<file path="config.mk">
export PLATFORM = ihp-sg13g2
export DESIGN_NAME = rr_mux_nto1
export DESIGN_NICKNAME = d
export VERILOG_FILES = /design/src/rtl/rr_mux_nto1.sv
export SDC_FILE = /design/constraint.sdc
export NUM_CORES = 1
export LEC_CHECK = 0
export ABC_AREA = 1
export BUFFER_PORTS_ARGS = -buffer_cell sg13g2_buf_2
export CAP_MARGIN = 20
export CELL_PAD_IN_SITES_DETAIL_PLACEMENT = 0
export CELL_PAD_IN_SITES_GLOBAL_PLACEMENT = 1
export CORE_ASPECT_RATIO = 1.25
export CORE_MARGIN = 20
export CORE_UTILIZATION = 36
export CTS_BUF_LIST = sg13g2_buf_2 sg13g2_buf_4 sg13g2_buf_8
export CTS_CLUSTER_DIAMETER = 80
export CTS_CLUSTER_SIZE = 5
export DETAILED_ROUTE_END_ITERATION = 8
export GPL_TIMING_DRIVEN = 0
export HOLD_SLACK_MARGIN = 0.15
export PLACE_DENSITY = 0.84
export SETUP_SLACK_MARGIN = 0.02
export SYNTH_ARGS = -nofsm -noshare
export SYNTH_HDL_FRONTEND = slang
export SYNTH_SLANG_ARGS = --single-unit
export TNS_END_PERCENT = 10
</file>
<file path="constraint.sdc">
create_clock -name clk -period 3.1 [get_ports clk]
set_input_delay 0.62 -clock clk [delete_from_list [all_inputs] [get_ports clk]]
set_output_delay 0.62 -clock clk [all_outputs]
set_load 0.05 [all_outputs]
</file>
<file path="src/rtl/rr_mux_nto1.sv">
// N-to-1 registered multiplexer with per-channel valid/ready handshakes.
// One channel is granted per cycle, chosen by an external select or by round-robin.
module rr_mux_nto1 #(
    parameter int N  = 8,
    parameter int W  = 8,
    localparam int SW = $clog2(N)
) (
    input  logic             clk,
    input  logic             rst,
    input  logic [N*W-1:0]   in_data,
    input  logic [N-1:0]     in_valid,
    output logic [N-1:0]     in_ready,
    input  logic             mode,
    input  logic [SW-1:0]    sel,
    output logic [W-1:0]     out_data,
    output logic [SW-1:0]    out_chan,
    output logic             out_valid,
    input  logic             out_ready
);

    logic [W-1:0]  r_out_data;
    logic [SW-1:0] r_out_chan;
    logic          r_out_valid;
    logic [SW-1:0] r_ptr;

    logic          w_load_en;
    logic          w_gnt_any;
    logic [SW-1:0] w_gnt_idx;
    logic [N-1:0]  w_grant;
    logic [W-1:0]  w_sel_data;

    assign w_load_en = !r_out_valid || out_ready;

    // Round-robin scan starts just after the last granted channel and ends on it.
    always_comb begin
        w_gnt_any = 1'b0;
        w_gnt_idx = '0;
        if (mode) begin
            for (int k = 1; k <= N; k++) begin
                if (!w_gnt_any && in_valid[(int'(r_ptr) + k) % N]) begin
                    w_gnt_any = 1'b1;
                    w_gnt_idx = SW'((int'(r_ptr) + k) % N);
                end
            end
        end else if (int'(sel) < N) begin
            if (in_valid[sel]) begin
                w_gnt_any = 1'b1;
                w_gnt_idx = sel;
            end
        end
    end

    always_comb begin
        w_grant = '0;
        if (w_gnt_any) begin
            w_grant[w_gnt_idx] = 1'b1;
        end
    end

    assign w_sel_data = in_data[int'(w_gnt_idx)*W +: W];

    // Reset gates in_ready so no producer sees an acceptance while rst is held.
    assign in_ready = (w_load_en && !rst) ? w_grant : '0;

    always_ff @(posedge clk or posedge rst) begin
        if (rst) begin
            r_out_data  <= '0;
            r_out_chan  <= '0;
            r_out_valid <= 1'b0;
            r_ptr       <= SW'(N - 1);
        end else if (w_load_en) begin
            if (w_gnt_any) begin
                r_out_data  <= w_sel_data;
                r_out_chan  <= w_gnt_idx;
                r_out_valid <= 1'b1;
                if (mode) begin
                    r_ptr <= w_gnt_idx;
                end
            end else begin
                r_out_valid <= 1'b0;
            end
        end
    end

    assign out_data  = r_out_data;
    assign out_chan  = r_out_chan;
    assign out_valid = r_out_valid;

endmodule

</file>
<file path="ihp-sg13g2_excerpts/config.mk">
# From ihp-sg13g2/config.mk (excerpt)
# A value set with ?= is a default, which the design's own settings replace.
export DONT_USE_CELLS += \
sg13g2_lgcp_1 \
sg13g2_sighold \
sg13g2_slgcp_1 \
sg13g2_dfrbp_2
export CORE_MARGIN ?= 17.5
export PLACE_DENSITY ?= 0.65
export MIN_ROUTING_LAYER    ?= Metal2
export MAX_ROUTING_LAYER    ?= Metal5
</file>
<file path="ihp-sg13g2_excerpts/tech.lef">
# From ihp-sg13g2/lef/sg13g2_tech.lef (excerpt)
LAYER Metal2
  TYPE ROUTING ;
  DIRECTION VERTICAL ;
  PITCH 0.48 ;
  WIDTH 0.20 ;
END Metal2
LAYER Metal3
  TYPE ROUTING ;
  DIRECTION HORIZONTAL ;
  PITCH 0.42 ;
  WIDTH 0.20 ;
END Metal3
LAYER Metal4
  TYPE ROUTING ;
  DIRECTION VERTICAL ;
  PITCH 0.48 ;
  WIDTH 0.20 ;
END Metal4
LAYER Metal5
  TYPE ROUTING ;
  DIRECTION HORIZONTAL ;
  PITCH 0.42 ;
  WIDTH 0.20 ;
END Metal5
# From ihp-sg13g2/lef/sg13g2_stdcell.lef (excerpt)
SITE CoreSite
  CLASS CORE ;
  SIZE 0.48 BY 3.78 ;
END CoreSite
</file>
<file path="ihp-sg13g2_excerpts/setRC.tcl">
# From ihp-sg13g2/setRC.tcl (excerpt)
# kohm/um and pF/um, for estimates until the routed wires are extracted.
set_layer_rc -layer Metal2 -resistance 2.53519E-03 -capacitance 1.69121E-04
set_layer_rc -layer Metal3 -resistance 1.54329E-03 -capacitance 1.82832E-04
set_layer_rc -layer Metal4 -resistance 6.31424E-04 -capacitance 1.66454E-04
set_layer_rc -layer Metal5 -resistance 6.84051E-04 -capacitance 8.57431E-05
set_wire_rc -signal -resistance 2.07259E-03 -capacitance 1.73072E-04
set_wire_rc -clock -resistance 2.48603E-03 -capacitance 1.44812E-04
</file>
<file path="ihp-sg13g2_excerpts/cells.lib">
/* Parts of the Liberty data used for synthesis and timing (excerpt, values as in the source).
   Cells: for some kinds of gate, the type with the most total area after synthesis of run 1. Some
   cells of the worst setup path after synthesis of run 1 are included. Delay tables are given for
   some arcs of that path, cut to the rows and columns near its slews and loads. The other tables
   are samples, cut to their first index points. Other cells, attributes and tables are omitted. */
/* ihp-sg13g2/lib/sg13g2_stdcell_typ_1p20V_25C.lib */
library (sg13g2_stdcell_typ_1p20V_25C) {
  delay_model : table_lookup;
  capacitive_load_unit (1,pf);
  leakage_power_unit : "1pW";
  time_unit : "1ns";
  voltage_unit : "1V";
  nom_temperature : 25;
  nom_voltage : 1.2;
  operating_conditions (sg13g2_stdcell_typ_1p20V_25C) {
    process : 1;
    temperature : 25;
    voltage : 1.2;
  }
  power_lut_template (POWER_7x7ds1) {
    variable_1 : input_transition_time;
    variable_2 : total_output_net_capacitance;
  }
  lu_table_template (TIMING_DELAY_7x7ds1) {
    variable_1 : input_net_transition;
    variable_2 : total_output_net_capacitance;
  }
  power_lut_template (passive_POWER_7x1ds1) {
    variable_1 : input_transition_time;
  }
  cell (sg13g2_a21oi_1) {
    area : 9.072;
    cell_leakage_power : 114.477;
    pin (Y) {
      direction : "output";
      function : "!((A1*A2)+B1)";
    }
    pin (A1) {
      direction : "input";
      capacitance : 0.00301392;
    }
    pin (A2) {
      direction : "input";
      capacitance : 0.00304949;
    }
    pin (B1) {
      direction : "input";
      capacitance : 0.00287829;
    }
  }
  cell (sg13g2_buf_8) {
    area : 23.5872;
    pin (X) {
      direction : "output";
      function : "A";
      timing () {
        related_pin : "A";
        timing_sense : positive_unate;
        timing_type : combinational;
        cell_fall (TIMING_DELAY_7x7ds1) {
          index_1 ("0.0966, 0.174, 0.3294");
          index_2 ("0.001, 0.1872, 0.312");
          values ( \
            "0.100198, 0.166951, 0.202729", \
            "0.124937, 0.193854, 0.229647", \
            "0.160674, 0.234479, 0.270332" \
          );
        }
      }
    }
    pin (A) {
      direction : "input";
      capacitance : 0.00856578;
    }
  }
  cell (sg13g2_dfrbpq_1) {
    area : 48.9888;
    cell_leakage_power : 510.516;
    pin (Q) {
      direction : "output";
      function : "IQ";
    }
    pin (CLK) {
      direction : "input";
      capacitance : 0.00276968;
      internal_power () {
        rise_power (passive_POWER_7x1ds1) {
          index_1 ("0.0186, 0.0966");
          values ( \
            "0.0110468, 0.0106605" \
          );
        }
      }
    }
    pin (D) {
      direction : "input";
      capacitance : 0.00141962;
    }
    pin (RESET_B) {
      direction : "input";
      capacitance : 0.00508666;
    }
    ff (IQ,IQN) {
      clear : "RESET_B'";
      clocked_on : "CLK";
      next_state : "D";
    }
  }
  cell (sg13g2_inv_1) {
    area : 5.4432;
    pin (Y) {
      direction : "output";
      function : "!(A)";
      timing () {
        related_pin : "A";
        timing_sense : negative_unate;
        timing_type : combinational;
        cell_fall (TIMING_DELAY_7x7ds1) {
          index_1 ("0.0186, 0.0966, 0.174");
          index_2 ("0.001, 0.0234, 0.039");
          values ( \
            "0.0198838, 0.0721482, 0.106608", \
            "0.0396842, 0.11785, 0.155482", \
            "0.0504068, 0.151895, 0.196172" \
          );
        }
      }
    }
    pin (A) {
      direction : "input";
      capacitance : 0.00286745;
    }
  }
  cell (sg13g2_nand2_1) {
    area : 7.2576;
    cell_leakage_power : 81.2456;
    pin (Y) {
      direction : "output";
      function : "!(A*B)";
      internal_power () {
        related_pin : "B";
        rise_power (POWER_7x7ds1) {
          index_1 ("0.0186, 0.0966, 0.174");
          index_2 ("0.001, 0.0234, 0.039");
          values ( \
            "0.00191815, 0.00206323, 0.00203896", \
            "0.00176814, 0.00192937, 0.00193448", \
            "0.00188254, 0.00186873, 0.00190522" \
          );
        }
      }
    }
    pin (A) {
      direction : "input";
      capacitance : 0.00288593;
    }
    pin (B) {
      direction : "input";
      capacitance : 0.00297812;
    }
  }
  cell (sg13g2_nand3_1) {
    area : 9.072;
    pin (Y) {
      direction : "output";
      function : "!(A*B*C)";
      timing () {
        related_pin : "A";
        timing_sense : negative_unate;
        timing_type : combinational;
        cell_rise (TIMING_DELAY_7x7ds1) {
          index_1 ("0.0186, 0.0966");
          index_2 ("0.001, 0.0234");
          values ( \
            "0.0256186, 0.0893872", \
            "0.0492942, 0.132368" \
          );
        }
      }
    }
    pin (A) {
      direction : "input";
      capacitance : 0.00287977;
    }
    pin (B) {
      direction : "input";
      capacitance : 0.00300949;
    }
    pin (C) {
      direction : "input";
      capacitance : 0.00297917;
    }
  }
  cell (sg13g2_nor2_1) {
    area : 7.2576;
    cell_leakage_power : 82.9235;
    pin (Y) {
      direction : "output";
      function : "!(A+B)";
    }
    pin (A) {
      direction : "input";
      capacitance : 0.00304068;
    }
    pin (B) {
      direction : "input";
      capacitance : 0.00291906;
    }
  }
  cell (sg13g2_nor4_1) {
    area : 10.8864;
    pin (Y) {
      direction : "output";
      function : "!(A+B+C+D)";
      timing () {
        related_pin : "B";
        timing_sense : negative_unate;
        timing_type : combinational;
        cell_rise (TIMING_DELAY_7x7ds1) {
          index_1 ("0.0186, 0.0966");
          index_2 ("0.039, 0.0648");
          values ( \
            "0.561058, 0.863887", \
            "0.587948, 0.891238" \
          );
        }
      }
    }
    pin (A) {
      direction : "input";
      capacitance : 0.00298675;
    }
    pin (B) {
      direction : "input";
      capacitance : 0.003003;
    }
    pin (C) {
      direction : "input";
      capacitance : 0.00297233;
    }
    pin (D) {
      direction : "input";
      capacitance : 0.00283259;
    }
  }
  cell (sg13g2_o21ai_1) {
    area : 9.072;
    pin (Y) {
      direction : "output";
      function : "!((A1+A2)*B1)";
      timing () {
        related_pin : "A2";
        timing_sense : negative_unate;
        timing_type : combinational;
        cell_fall (TIMING_DELAY_7x7ds1) {
          index_1 ("0.0186, 0.0966, 0.174");
          index_2 ("0.001, 0.0234");
          values ( \
            "0.0393224, 0.133673", \
            "0.0625656, 0.168741", \
            "0.0752713, 0.197652" \
          );
        }
      }
    }
    pin (A1) {
      direction : "input";
      capacitance : 0.00337155;
    }
    pin (A2) {
      direction : "input";
      capacitance : 0.0033406;
    }
    pin (B1) {
      direction : "input";
      capacitance : 0.00320963;
    }
  }
}
</file>
Use of the excerpt's cells after synthesis of run 1

Cells by type:

| cell type        | count | area of all instances (um^2) |
|---|---|---|
| nand2_1          | 120   | 870.9 |
| dfrbpq_1         | 15    | 734.8 |
| nand3_1          | 52    | 471.7 |
| nor2_1           | 39    | 283.0 |
| a21oi_1          | 30    | 272.2 |
| inv_1            | 25    | 136.1 |
| buf_8            | 5     | 117.9 |
| o21ai_1          | 10    | 90.7 |
| nor4_1           | 1     | 10.9 |
| other types (18) | 72    | 798.3 |
| total            | 369   | 3786.6 |

Slew, load and delay along the worst setup path after synthesis of run 1

OpenSTA, ideal clock, no wires.

Path type: input-to-output
Input arrival: 0.6200 ns

Arcs:

| cell type | pins    | edges        | input transition (ns) | load (pF) | arc delay (ns) |
|---|---|---|---|---|---|
| inv_1     | A to Y  | rise to fall | 0.0000                | 0.0060    | 0.0255 |
| o21ai_1   | A2 to Y | fall to rise | 0.0214                | 0.0029    | 0.0731 |
| nand2_1   | A to Y  | rise to fall | 0.0669                | 0.0055    | 0.0655 |
| nand2_2   | A to Y  | fall to rise | 0.0619                | 0.0059    | 0.0393 |
| nand2_1   | A to Y  | rise to fall | 0.0338                | 0.0086    | 0.0678 |
| nand2_2   | A to Y  | fall to rise | 0.0635                | 0.0116    | 0.0497 |
| nor2_2    | B to Y  | rise to fall | 0.0418                | 0.0086    | 0.0370 |
| nand3_1   | A to Y  | fall to rise | 0.0308                | 0.0094    | 0.0542 |
| o21ai_1   | A2 to Y | rise to fall | 0.0663                | 0.0057    | 0.0748 |
| nor2_1    | B to Y  | fall to rise | 0.0616                | 0.0029    | 0.0600 |
| nand3_1   | A to Y  | rise to fall | 0.0513                | 0.0029    | 0.0663 |
| nand3_1   | C to Y  | fall to rise | 0.0542                | 0.0039    | 0.0543 |
| buf_4     | A to X  | rise to rise | 0.0423                | 0.0290    | 0.1065 |
| nand2_2   | A to Y  | rise to fall | 0.0465                | 0.0368    | 0.1196 |
| buf_8     | A to X  | fall to fall | 0.1208                | 0.0424    | 0.1229 |
| buf_16    | A to X  | fall to fall | 0.0347                | 0.0289    | 0.0758 |
| nor4_1    | B to Y  | fall to rise | 0.0220                | 0.0500    | 0.6913 |

Data arrival time: 2.4036 ns
Data required time: 2.4800 ns
Path slack: 0.0764 ns

==> implementation parameters, run 1 <==
Parameter                              Value

Global routing
  Global route overflow ... 0
  Global-route usage over all layers ... 0.0915
  Initial antenna violation count ... 0
  First-pass GRT wire length ... 21,000 µm
  Largest net degree at the start of global routing ... 9
  Number of global-route vias before repair ... 3,155

Clock network
  Clock latency of the later-clocked register in the worst-skew pair ... 0.19 ns
  Clock Tree Buf Depth ... 2
  Clock transition at path regs ... 0.04 ns
  Hold bufs inserted after CTS ... 0
  TritonCTS sink count ... 15
  Total clock buffers created by CTS ... 5
  Clock tree from TritonCTS ... built
  Level count of the clock H-tree ... 2
  Clock Root Buffer ... sg13g2_buf_4

Floorplan
  Core Area ... 10000 µm²
  Floorplan row count ... 29
  Tapcell Cnt ... 0
  Initial core utilization ... 0.379
  Width of the die ... 132 µm
  Die height ... 155 µm
  Die area ... 20,400 µm²
  I/O Pins ... 99

Timing
  Min cycle time layout ... 3.16 ns
  Worst path setup slack after routing ... -0.0561 ns
  Final Hold Viols ... 0
  Fin. max-slew vios ... 0
  Pins over their fanout limit ... 0
  Final clock skew ... 0.00380 ns
  Achievable Freq ... 0.317 GHz
  Actual transition at the worst max-transition pin ... 0.248 ns
  Final period util ... 1.02
  Worst slew margin relative to its limit ... 0.901
  Final Setup Violations ... 7
  RSZ-0062 raised after global routing ... yes

Placement
  Count of buffers from port buffering ... 98
  Half-perimeter wire length after placement ... 10,400 µm
  Final RePlAce weighted congestion ... 0.589

Layout
  Commonest non-fill, non-tap cell in the layout ... sg13g2_buf_1
  P&R area growth vs syn ... 63.6%
  Core Util, Final ... 0.620
  Number of antenna repair diodes ... 0
  Flip-flop and latch area ... 738 µm²
  Area of the multi-input gates ... 2800 µm²
  Nets ... 674
  Layout cell share with drive strength beyond 1 ... 0.325
  Commonest cells after routing, fill and taps aside ... sg13g2_buf_1 (116), sg13g2_buf_2 (94), sg13g2_nand2_1 (92)
  Count of filler cells inserted in the layout ... 592

Min path
  Class of the tightest hold or removal check ... reg2reg
  Cell depth of the worst hold path ... 2

Setup path
  Crit end category ... primary output
  CP Data Required Time ... 2.48 ns
  List of cells traversed by the critical path ... buf_2 > nand2_1 > nand3_1 > nand3_1 > nand2_2 > nor2_2 > nand3_1 > buf_1 > o21ai_1 > nor2_1 > nand3_1 > nand3_1 > buf_4 > buf_8 > nand2_2 > buf_8 > buf_16 > nand3_1 > buf_4 > nor2_2 > buf_8
  Maximum fanout count along the critical path ... 5
  Library cell appearing most often on the critical path ... sg13g2_nand3_1
  Library cell contributing the largest single delay on the critical path ... sg13g2_o21ai_1
  Class of the most critical setup path ... in2out
  Worst R2R Path Depth ... 29
  R2R setup slack ... 0.38 ns
  Startpoint Class ... input pin
  Arrival time of the worst setup path ... 2.54 ns
  Longest individual stage delay on the worst path ... 0.14 ns

Synthesis
  Synthesized netlist net count ... 448
  Count of unique library cells instantiated by Yosys ... 27
  Warnings, synthesis ... 1
  Post-synthesis sequential element count ... 15
  Synthesized instance count ... 369
  Total standard cell area after synthesis ... 3790 µm²
  Mean cell area of the mapped netlist ... 10.3 µm²
  Proportion of synthesized chip area in sequential cells ... 0.194

Detailed routing
  Wire length on Metal3 ... 5420 µm
  Routed length on Metal4 ... 976 µm
  Final WL ... 14,300 µm
  Routed Metal2 length ... 7920 µm
  Via count ... 3,410
  Total DRC errors in the routed layout ... 0
  Detail Route Antenna Nets ... 0
  DRT iter0 DRCs ... 311
  Initial DRT Pass Iterations ... 4
  WL/cell ... 24.1 µm
  Per-cell via count in the routed design ... 5.74

Run
  Number of violations of the max-capacitance limit ... 0

Run status
  Violations in the final reports ... setup timing
  Outcome ... finished, violations left
per-layer routing:
layer	track usage	part of all wire	vias up
Metal1	-	-	1688
Metal2	0.249	0.55	1542
Metal3	0.129	0.38	176
Metal4	0.00464	0.068	4
Metal5	0	0.000070	-
worst max-delay path, delay by kind of cell:
kind                   cells  cell delay, ns
buffers and inverters      8            0.73
AO/OA/AOI/OAI              1            0.14
AND/OR/NAND/NOR           12            1.03
flip-flops by register name (all words and copies together) (netlist names):
| signal | count |
|---|---|
| out_chan | 3 |
| out_data | 8 |
| out_valid | 1 |
| r_ptr | 3 |
cell usage after synthesis (all sizes together):
cell type / number / area (µm²)
nand2: 130 / 980
nand3: 52 / 472
nor2: 42 / 316
a21oi: 30 / 272
inv: 29 / 169
nand4: 25 / 272
buf: 17 / 259
dfrbpq: 15 / 735
o21ai: 10 / 90.7
nand2b: 5 / 45.4
and3: 3 / 38.1
xnor2: 3 / 43.5
nor2b: 2 / 21.8
xor2: 2 / 29.0
a22oi: 1 / 10.8
nand3b: 1 / 12.7
nor3: 1 / 9.07
nor4: 1 / 10.9
metrics by stage:
| step | setup TNS [ns] | instances | area, µm² | worst slack [ns] | hold WS (ns) |
|---|---|---|---|---|---|
| 2_1_floorplan | 0 | 369 | 3790 | 0.0764 | 0.349 |
| 3_3_place_gp | -0.329 | 467 | 4680 | -0.0849 | 0.281 |
| 3_5_place_dp | -3.77 | 491 | 4850 | -0.615 | 0.282 |
| 4_1_cts | 0 | 557 | 5810 | 0.0103 | 0.294 |
| 5_1_grt | -1.21 | 594 | 6190 | -0.178 | 0.309 |
| 6_report | -0.218 | 594 | 6190 | -0.0561 | 0.294 |
area by class of cell:
class	count	share of cell area
Multi-Input combinational cell	308	0.452
Timing Repair Buffer	221	0.350
Sequential cell	15	0.119
Buffer	15	0.0357
Inverter	29	0.0302
Clock buffer	5	0.0117
Clock inverter	1	0.000879
logic make-up after synthesis:
group | after synthesis | synth area share
and+or+nand+nor | 262 | 0.575
DFF | 15 | 0.194
buffers and inverters | 46 | 0.113
AOI/OAI and AO/OA | 41 | 0.0987
xor gates and xnor gates | 5 | 0.0192
final timing paths:
path                              from          end
max reg2reg                   r_ptr[0]  out_data[4]
min in group asynchronous          rst  out_data[4]
max                        in_valid[0]  in_ready[3]
max in group asynchronous          rst     r_ptr[0]
min reg2reg                out_chan[2]  out_chan[2]
min                        out_chan[2]  out_chan[2]
what timing repair did:
item / in CTS / in global routing
pin swaps: 30 / 27
resized for setup: 78 / 28
endpoints found under the setup margin: 9 / 8
setup buffers: 60 / 42
Power of run 1 is not shown: default switching activity piles up to over one toggle a cycle in this logic, so the estimate is an artifact.
==> inputs of run 2 (changes only) <==
Settings changed: SETUP_SLACK_MARGIN 0.02 to unset.
==> implementation parameters, run 2 (synthesized netlist as in run 1, its figures left out) <==
Parameter                              Value

Clock network
  TritonCTS sink count ... 15
  Hold bufs inserted after CTS ... 0
  Clock latency of the later-clocked register in the worst-skew pair ... 0.19 ns
  Clock Tree Buf Depth ... 2
  Total clock buffers created by CTS ... 5
  Clock transition at path regs ... 0.04 ns
  Clock tree from TritonCTS ... built
  Clock Root Buffer ... sg13g2_buf_4
  Level count of the clock H-tree ... 2

Global routing
  Initial antenna violation count ... 0
  Largest net degree at the start of global routing ... 9
  Global-route usage over all layers ... 0.0882
  Global route overflow ... 0
  Number of global-route vias before repair ... 3,095
  First-pass GRT wire length ... 20,300 µm

Timing
  Fin. max-slew vios ... 0
  Achievable Freq ... 0.317 GHz
  Worst slew margin relative to its limit ... 0.895
  Post-route setup TNS ... -0.207 ns
  Pins over their fanout limit ... 0
  Final Hold Viols ... 0
  Final Setup Violations ... 7
  Final clock skew ... 0.00467 ns
  Min cycle time layout ... 3.16 ns
  Final period util ... 1.02
  RSZ-0062 raised after global routing ... yes
  Worst path setup slack after routing ... -0.0570 ns
  Actual transition at the worst max-transition pin ... 0.264 ns

Min path
  Class of the tightest hold or removal check ... reg2reg
  Critical hold path startpoint ... out_chan[2]

Setup path
  CP Data Required Time ... 2.48 ns
  Maximum fanout count along the critical path ... 5
  Arrival time of the worst setup path ... 2.54 ns
  Startpoint Class ... input pin
  Class of the most critical setup path ... in2out
  Critical path startpoint ... in_valid[1]
  Crit end category ... primary output
  RR Startpoint ... r_ptr[0]

Layout
  Finished Layout Cells ... 572
  Core Util, Final ... 0.597
  Commonest cells after routing, fill and taps aside ... sg13g2_nand2_1 (95), sg13g2_buf_2 (95), sg13g2_buf_1 (94)
  Layout cell share with drive strength beyond 1 ... 0.325
  Nets ... 652
  Number of antenna repair diodes ... 0
  P&R area growth vs syn ... 57.7%
  Number of flip-flops under the largest register name ... 8
  Final non-filler cell area ... 5970 µm²

Floorplan
  Die height ... 155 µm
  Floorplan row count ... 29
  Core Area ... 10000 µm²
  Die area ... 20,400 µm²
  I/O Pins ... 99
  Tapcell Cnt ... 0
  Width of the die ... 132 µm
  Initial core utilization ... 0.379

Detailed routing
  Total DRC errors in the routed layout ... 0
  Routed Metal2 length ... 7560 µm
  Final WL ... 14,100 µm
  Top layer reached by signal wires ... Metal5
  Initial DRT Pass Iterations ... 4
  Per-cell via count in the routed design ... 5.82
  DRT iter0 DRCs ... 267
  Routed length on Metal4 ... 1110 µm
  WL/cell ... 24.6 µm
  Via count ... 3,328
  Detail Route Antenna Nets ... 0
  Wire length on Metal3 ... 5370 µm

Run status
  Violations in the final reports ... setup timing
  Outcome ... finished, violations left

Placement
  Cell area reported after detailed placement ... 4850 µm²
  Half-perimeter wire length after placement ... 10,400 µm
  Placed cell count ... 491
  Count of buffers from port buffering ... 98
  Final RePlAce weighted congestion ... 0.589

Run
  Number of violations of the max-capacitance limit ... 0
run 2: metrics by stage:
step / hold WS (ns) / setup WS (ns)
floorplan: 0.349 / 0.0764
global placement: 0.281 / -0.0849
detailed placement: 0.282 / -0.615
CTS: 0.294 / -0.0225
global route: 0.309 / -0.196
finish: 0.294 / -0.0570
run 2: critical path: stages:
cell and delay, ns:
sg13g2_buf_2 0.08, sg13g2_nand2_2 0.04, sg13g2_nand2_1 0.06, sg13g2_nand2_1 0.06, sg13g2_nand2_2 0.06, sg13g2_nand2_2 0.05, sg13g2_nand2_2 0.08, sg13g2_nor2_2 0.07
sg13g2_nand3_1 0.12, sg13g2_buf_1 0.10, sg13g2_o21ai_1 0.14, sg13g2_nor2_1 0.07, sg13g2_nand3_1 0.06, sg13g2_nand3_1 0.13, sg13g2_buf_4 0.11, sg13g2_buf_8 0.07
sg13g2_nand2_2 0.05, sg13g2_buf_8 0.10, sg13g2_buf_16 0.07, sg13g2_nand3_1 0.09, sg13g2_buf_4 0.12, sg13g2_nor2_2 0.08, sg13g2_buf_8 0.10
run 2: final cells by class:
type                    instances  area (µm²)
plain buffers                  15         221
clock buffers                   5        72.6
fillers                       614        4030
clock inverters                 1        5.44
multi-input cells             308        2780
flip-flops and latches         15         738
inverters                      29         183
repair buffers                199        1970
run 2: repair_timing:
item	in CTS	in global routing
setup buffers	45	34
pin swaps	23	28
setup endpoints to repair	8	8
gates resized for setup	62	37
run 2: path summary, 6_finish.rpt:
path | end | slack [ns] | cells after the start
hold reg to reg | out_chan[2] | 0.29 | 2
min in group asynchronous | out_data[4] | 0.70 | 2
max in group asynchronous | r_ptr[0] | 1.83 | 4
setup / recovery | in_ready[3] | -0.06 | 23
hold / removal | out_chan[2] | 0.29 | 2
setup reg to reg | out_data[6] | 0.41 | 29
run 2: per-layer routing:
layer | global-route usage | up-vias
Metal4 | 0.00418 | 9
Metal5 | 0 | -
Metal2 | 0.236 | 1480
Metal1 | - | 1644
Metal3 | 0.128 | 195
Power of run 2 is left out for the same reason.
==> inputs of run 3 (changes only) <==
Settings changed: CORE_ASPECT_RATIO 1.25 to 1.75, PLACE_DENSITY 0.84 to 0.81, REMOVE_ABC_BUFFERS set to 1.
==> implementation parameters, run 3 (synthesized netlist as in run 1, its figures left out) <==
Parameter                              Value

Layout
  P&R area growth vs syn ... 47.6%
  Nets ... 600
  Commonest cells after routing, fill and taps aside ... sg13g2_nand2_1 (96), sg13g2_buf_2 (88), sg13g2_nand3_1 (52)
  Finished Layout Cells ... 520
  Count of filler cells inserted in the layout ... 658
  Commonest non-fill, non-tap cell in the layout ... sg13g2_nand2_1
  Layout cell share with drive strength beyond 1 ... 0.352
  Number of flip-flops under the largest register name ... 8
  Final non-filler cell area ... 5590 µm²
  Number of antenna repair diodes ... 0

Setup path
  Worst R2R Path Depth ... 25
  RR Startpoint ... r_ptr[0]
  Crit end category ... primary output
  Longest individual stage delay on the worst path ... 0.13 ns
  Class of the most critical setup path ... in2out
  Startpoint Class ... input pin
  Worst R2R End ... out_data[6]
  Destination of the critical timing path ... in_ready[4]
  Number of cells on the critical path ... 22
  Maximum fanout count along the critical path ... 8
  Critical path startpoint ... in_valid[2]
  List of cells traversed by the critical path ... buf_16 > inv_8 > o21ai_1 > nand2_1 > nand2_2 > nand2_2 > nand2_2 > nor2_2 > nand3_1 > nor2b_2 > nand3_1 > nand3_1 > nand2_1 > nand2_1 > buf_8 > inv_2 > buf_4 > nor2_2 > buf_4 > inv_1 > nor2_2 > buf_8
  Top Family by Delay on Critical Path ... simple AND/OR/NAND/NOR gates
  Library cell contributing the largest single delay on the critical path ... sg13g2_buf_4
  CP Data Required Time ... 2.48 ns
  Total buffers and inverters traversed by the critical path ... 8
  Arrival time of the worst setup path ... 2.42 ns
  R2R setup slack ... 0.50 ns

Placement
  Cell area reported after detailed placement ... 4660 µm²
  Placed cell count ... 483
  Final RePlAce weighted congestion ... 0.611
  Half-perimeter wire length after placement ... 10,500 µm
  Minimum setup slack after placement ... -0.701 ns
  Count of buffers from port buffering ... 98

Detailed routing
  Per-cell via count in the routed design ... 5.84
  Detail Route Antenna Nets ... 0
  Final WL ... 13,200 µm
  DRT iter0 DRCs ... 221
  Total DRC errors in the routed layout ... 0
  WL/cell ... 25.3 µm
  Via count ... 3,039
  Initial DRT Pass Iterations ... 4

Timing
  Final Setup Violations ... 0
  RSZ-0062 raised after global routing ... yes
  Worst slew margin relative to its limit ... 0.889
  Achievable Freq ... 0.329 GHz
  Final period util ... 0.980
  Final clock skew ... 0.00298 ns
  Final Hold Viols ... 0
  Fin. max-slew vios ... 0
  Min cycle time layout ... 3.04 ns
  Actual transition at the worst max-transition pin ... 0.278 ns
  Pins over their fanout limit ... 0
  Worst path setup slack after routing ... 0.0626 ns

Floorplan
  Floorplan row count ... 35
  Die height ... 176 µm
  Initial core utilization ... 0.370
  I/O Pins ... 99
  Tapcell Cnt ... 0
  Die area ... 20,600 µm²
  Core Area ... 10,200 µm²
  Width of the die ... 118 µm

Global routing
  Global-route usage over all layers ... 0.0842
  Initial antenna violation count ... 0
  First-pass GRT wire length ... 19,000 µm
  Number of global-route vias before repair ... 2,718
  Largest net degree at the start of global routing ... 9
  Global route overflow ... 0

Run
  Number of violations of the max-capacitance limit ... 0

Clock network
  Clock Tree Buf Depth ... 2
  TritonCTS sink count ... 15
  Clock latency of the later-clocked register in the worst-skew pair ... 0.18 ns
  Total clock buffers created by CTS ... 5
  Clock Root Buffer ... sg13g2_buf_4
  Clock tree from TritonCTS ... built
  Level count of the clock H-tree ... 2
  Clock transition at path regs ... 0.04 ns

Run status
  Outcome ... complete, no violations

Min path
  Class of the tightest hold or removal check ... reg2reg
==> run 3: final cells by class <==
type,instances,area [µm²],area share
clock buffer,5,72.6,0.0130
clock inverter,1,5.44,0.000974
inverter,29,200,0.0357
multi-input combinational,308,2770,0.495
sequential,15,737,0.132
timing repair buffer,162,1810,0.323
==> run 3: worst min path at each step <==
stage	slack [ns]	depth (start not counted)	start	end
floorplan	0.35	2	r_ptr[2]	r_ptr[2]
global placement	0.28	2	out_chan[2]	out_chan[2]
detailed placement	0.28	2	out_chan[2]	out_chan[2]
CTS	0.31	2	out_data[4]	out_data[4]
global route	0.33	2	out_data[5]	out_data[5]
finish	0.31	2	out_data[2]	out_data[2]
==> run 3: worst register-to-register path, stage by stage (launching register included) <==
cell and delay [ns]:
sg13g2_dfrbpq_2 0.20, sg13g2_buf_8 0.09, sg13g2_buf_8 0.09, sg13g2_xnor2_1 0.10
sg13g2_buf_2 0.10, sg13g2_nand2_2 0.05, sg13g2_nand2_2 0.05, sg13g2_nand2_2 0.04
sg13g2_nand2_2 0.08, sg13g2_nor2_2 0.09, sg13g2_nand3_1 0.12, sg13g2_nor2b_2 0.10
sg13g2_nand3_1 0.12, sg13g2_nand3_1 0.07, sg13g2_nand3_1 0.16, sg13g2_buf_8 0.12
sg13g2_nand2_2 0.07, sg13g2_buf_8 0.11, sg13g2_buf_1 0.17, sg13g2_buf_1 0.21
sg13g2_nand2_1 0.08, sg13g2_nand2_1 0.05, sg13g2_nand2_1 0.06, sg13g2_nand2_1 0.05
sg13g2_nor2_1 0.04, sg13g2_a21oi_1 0.07
==> run 3: stage by stage <==
stage	TNS, ns	utilization	hold WS [ns]
2_1_floorplan	-0.0462	-	0.349
3_3_place_gp	-5.34	0.432	0.279
3_5_place_dp	-6.91	0.455	0.283
4_1_cts	-0.0166	0.482	0.308
5_1_grt	-0.489	0.547	0.326
6_report	0	0.547	0.308
==> run 3: what timing repair did <==
item	in CTS	in global routing
hold endpoints to repair	0	0
setup endpoints to repair	16	8
hold buffers	0	0
setup buffers	10	25
pin swaps	6	33
resized for setup	34	74
==> run 3: metal layers <==
layer | wire length [µm] | share of wire | track usage | vias to the layer above
Metal1 | - | - | - | 1540
Metal2 | 7350 | 0.56 | 0.247 | 1363
Metal3 | 4990 | 0.38 | 0.109 | 134
Metal4 | 829 | 0.063 | 0 | 2
Metal5 | 1 | 0.000076 | 0 | -
Power of run 3 is left out for the same reason.
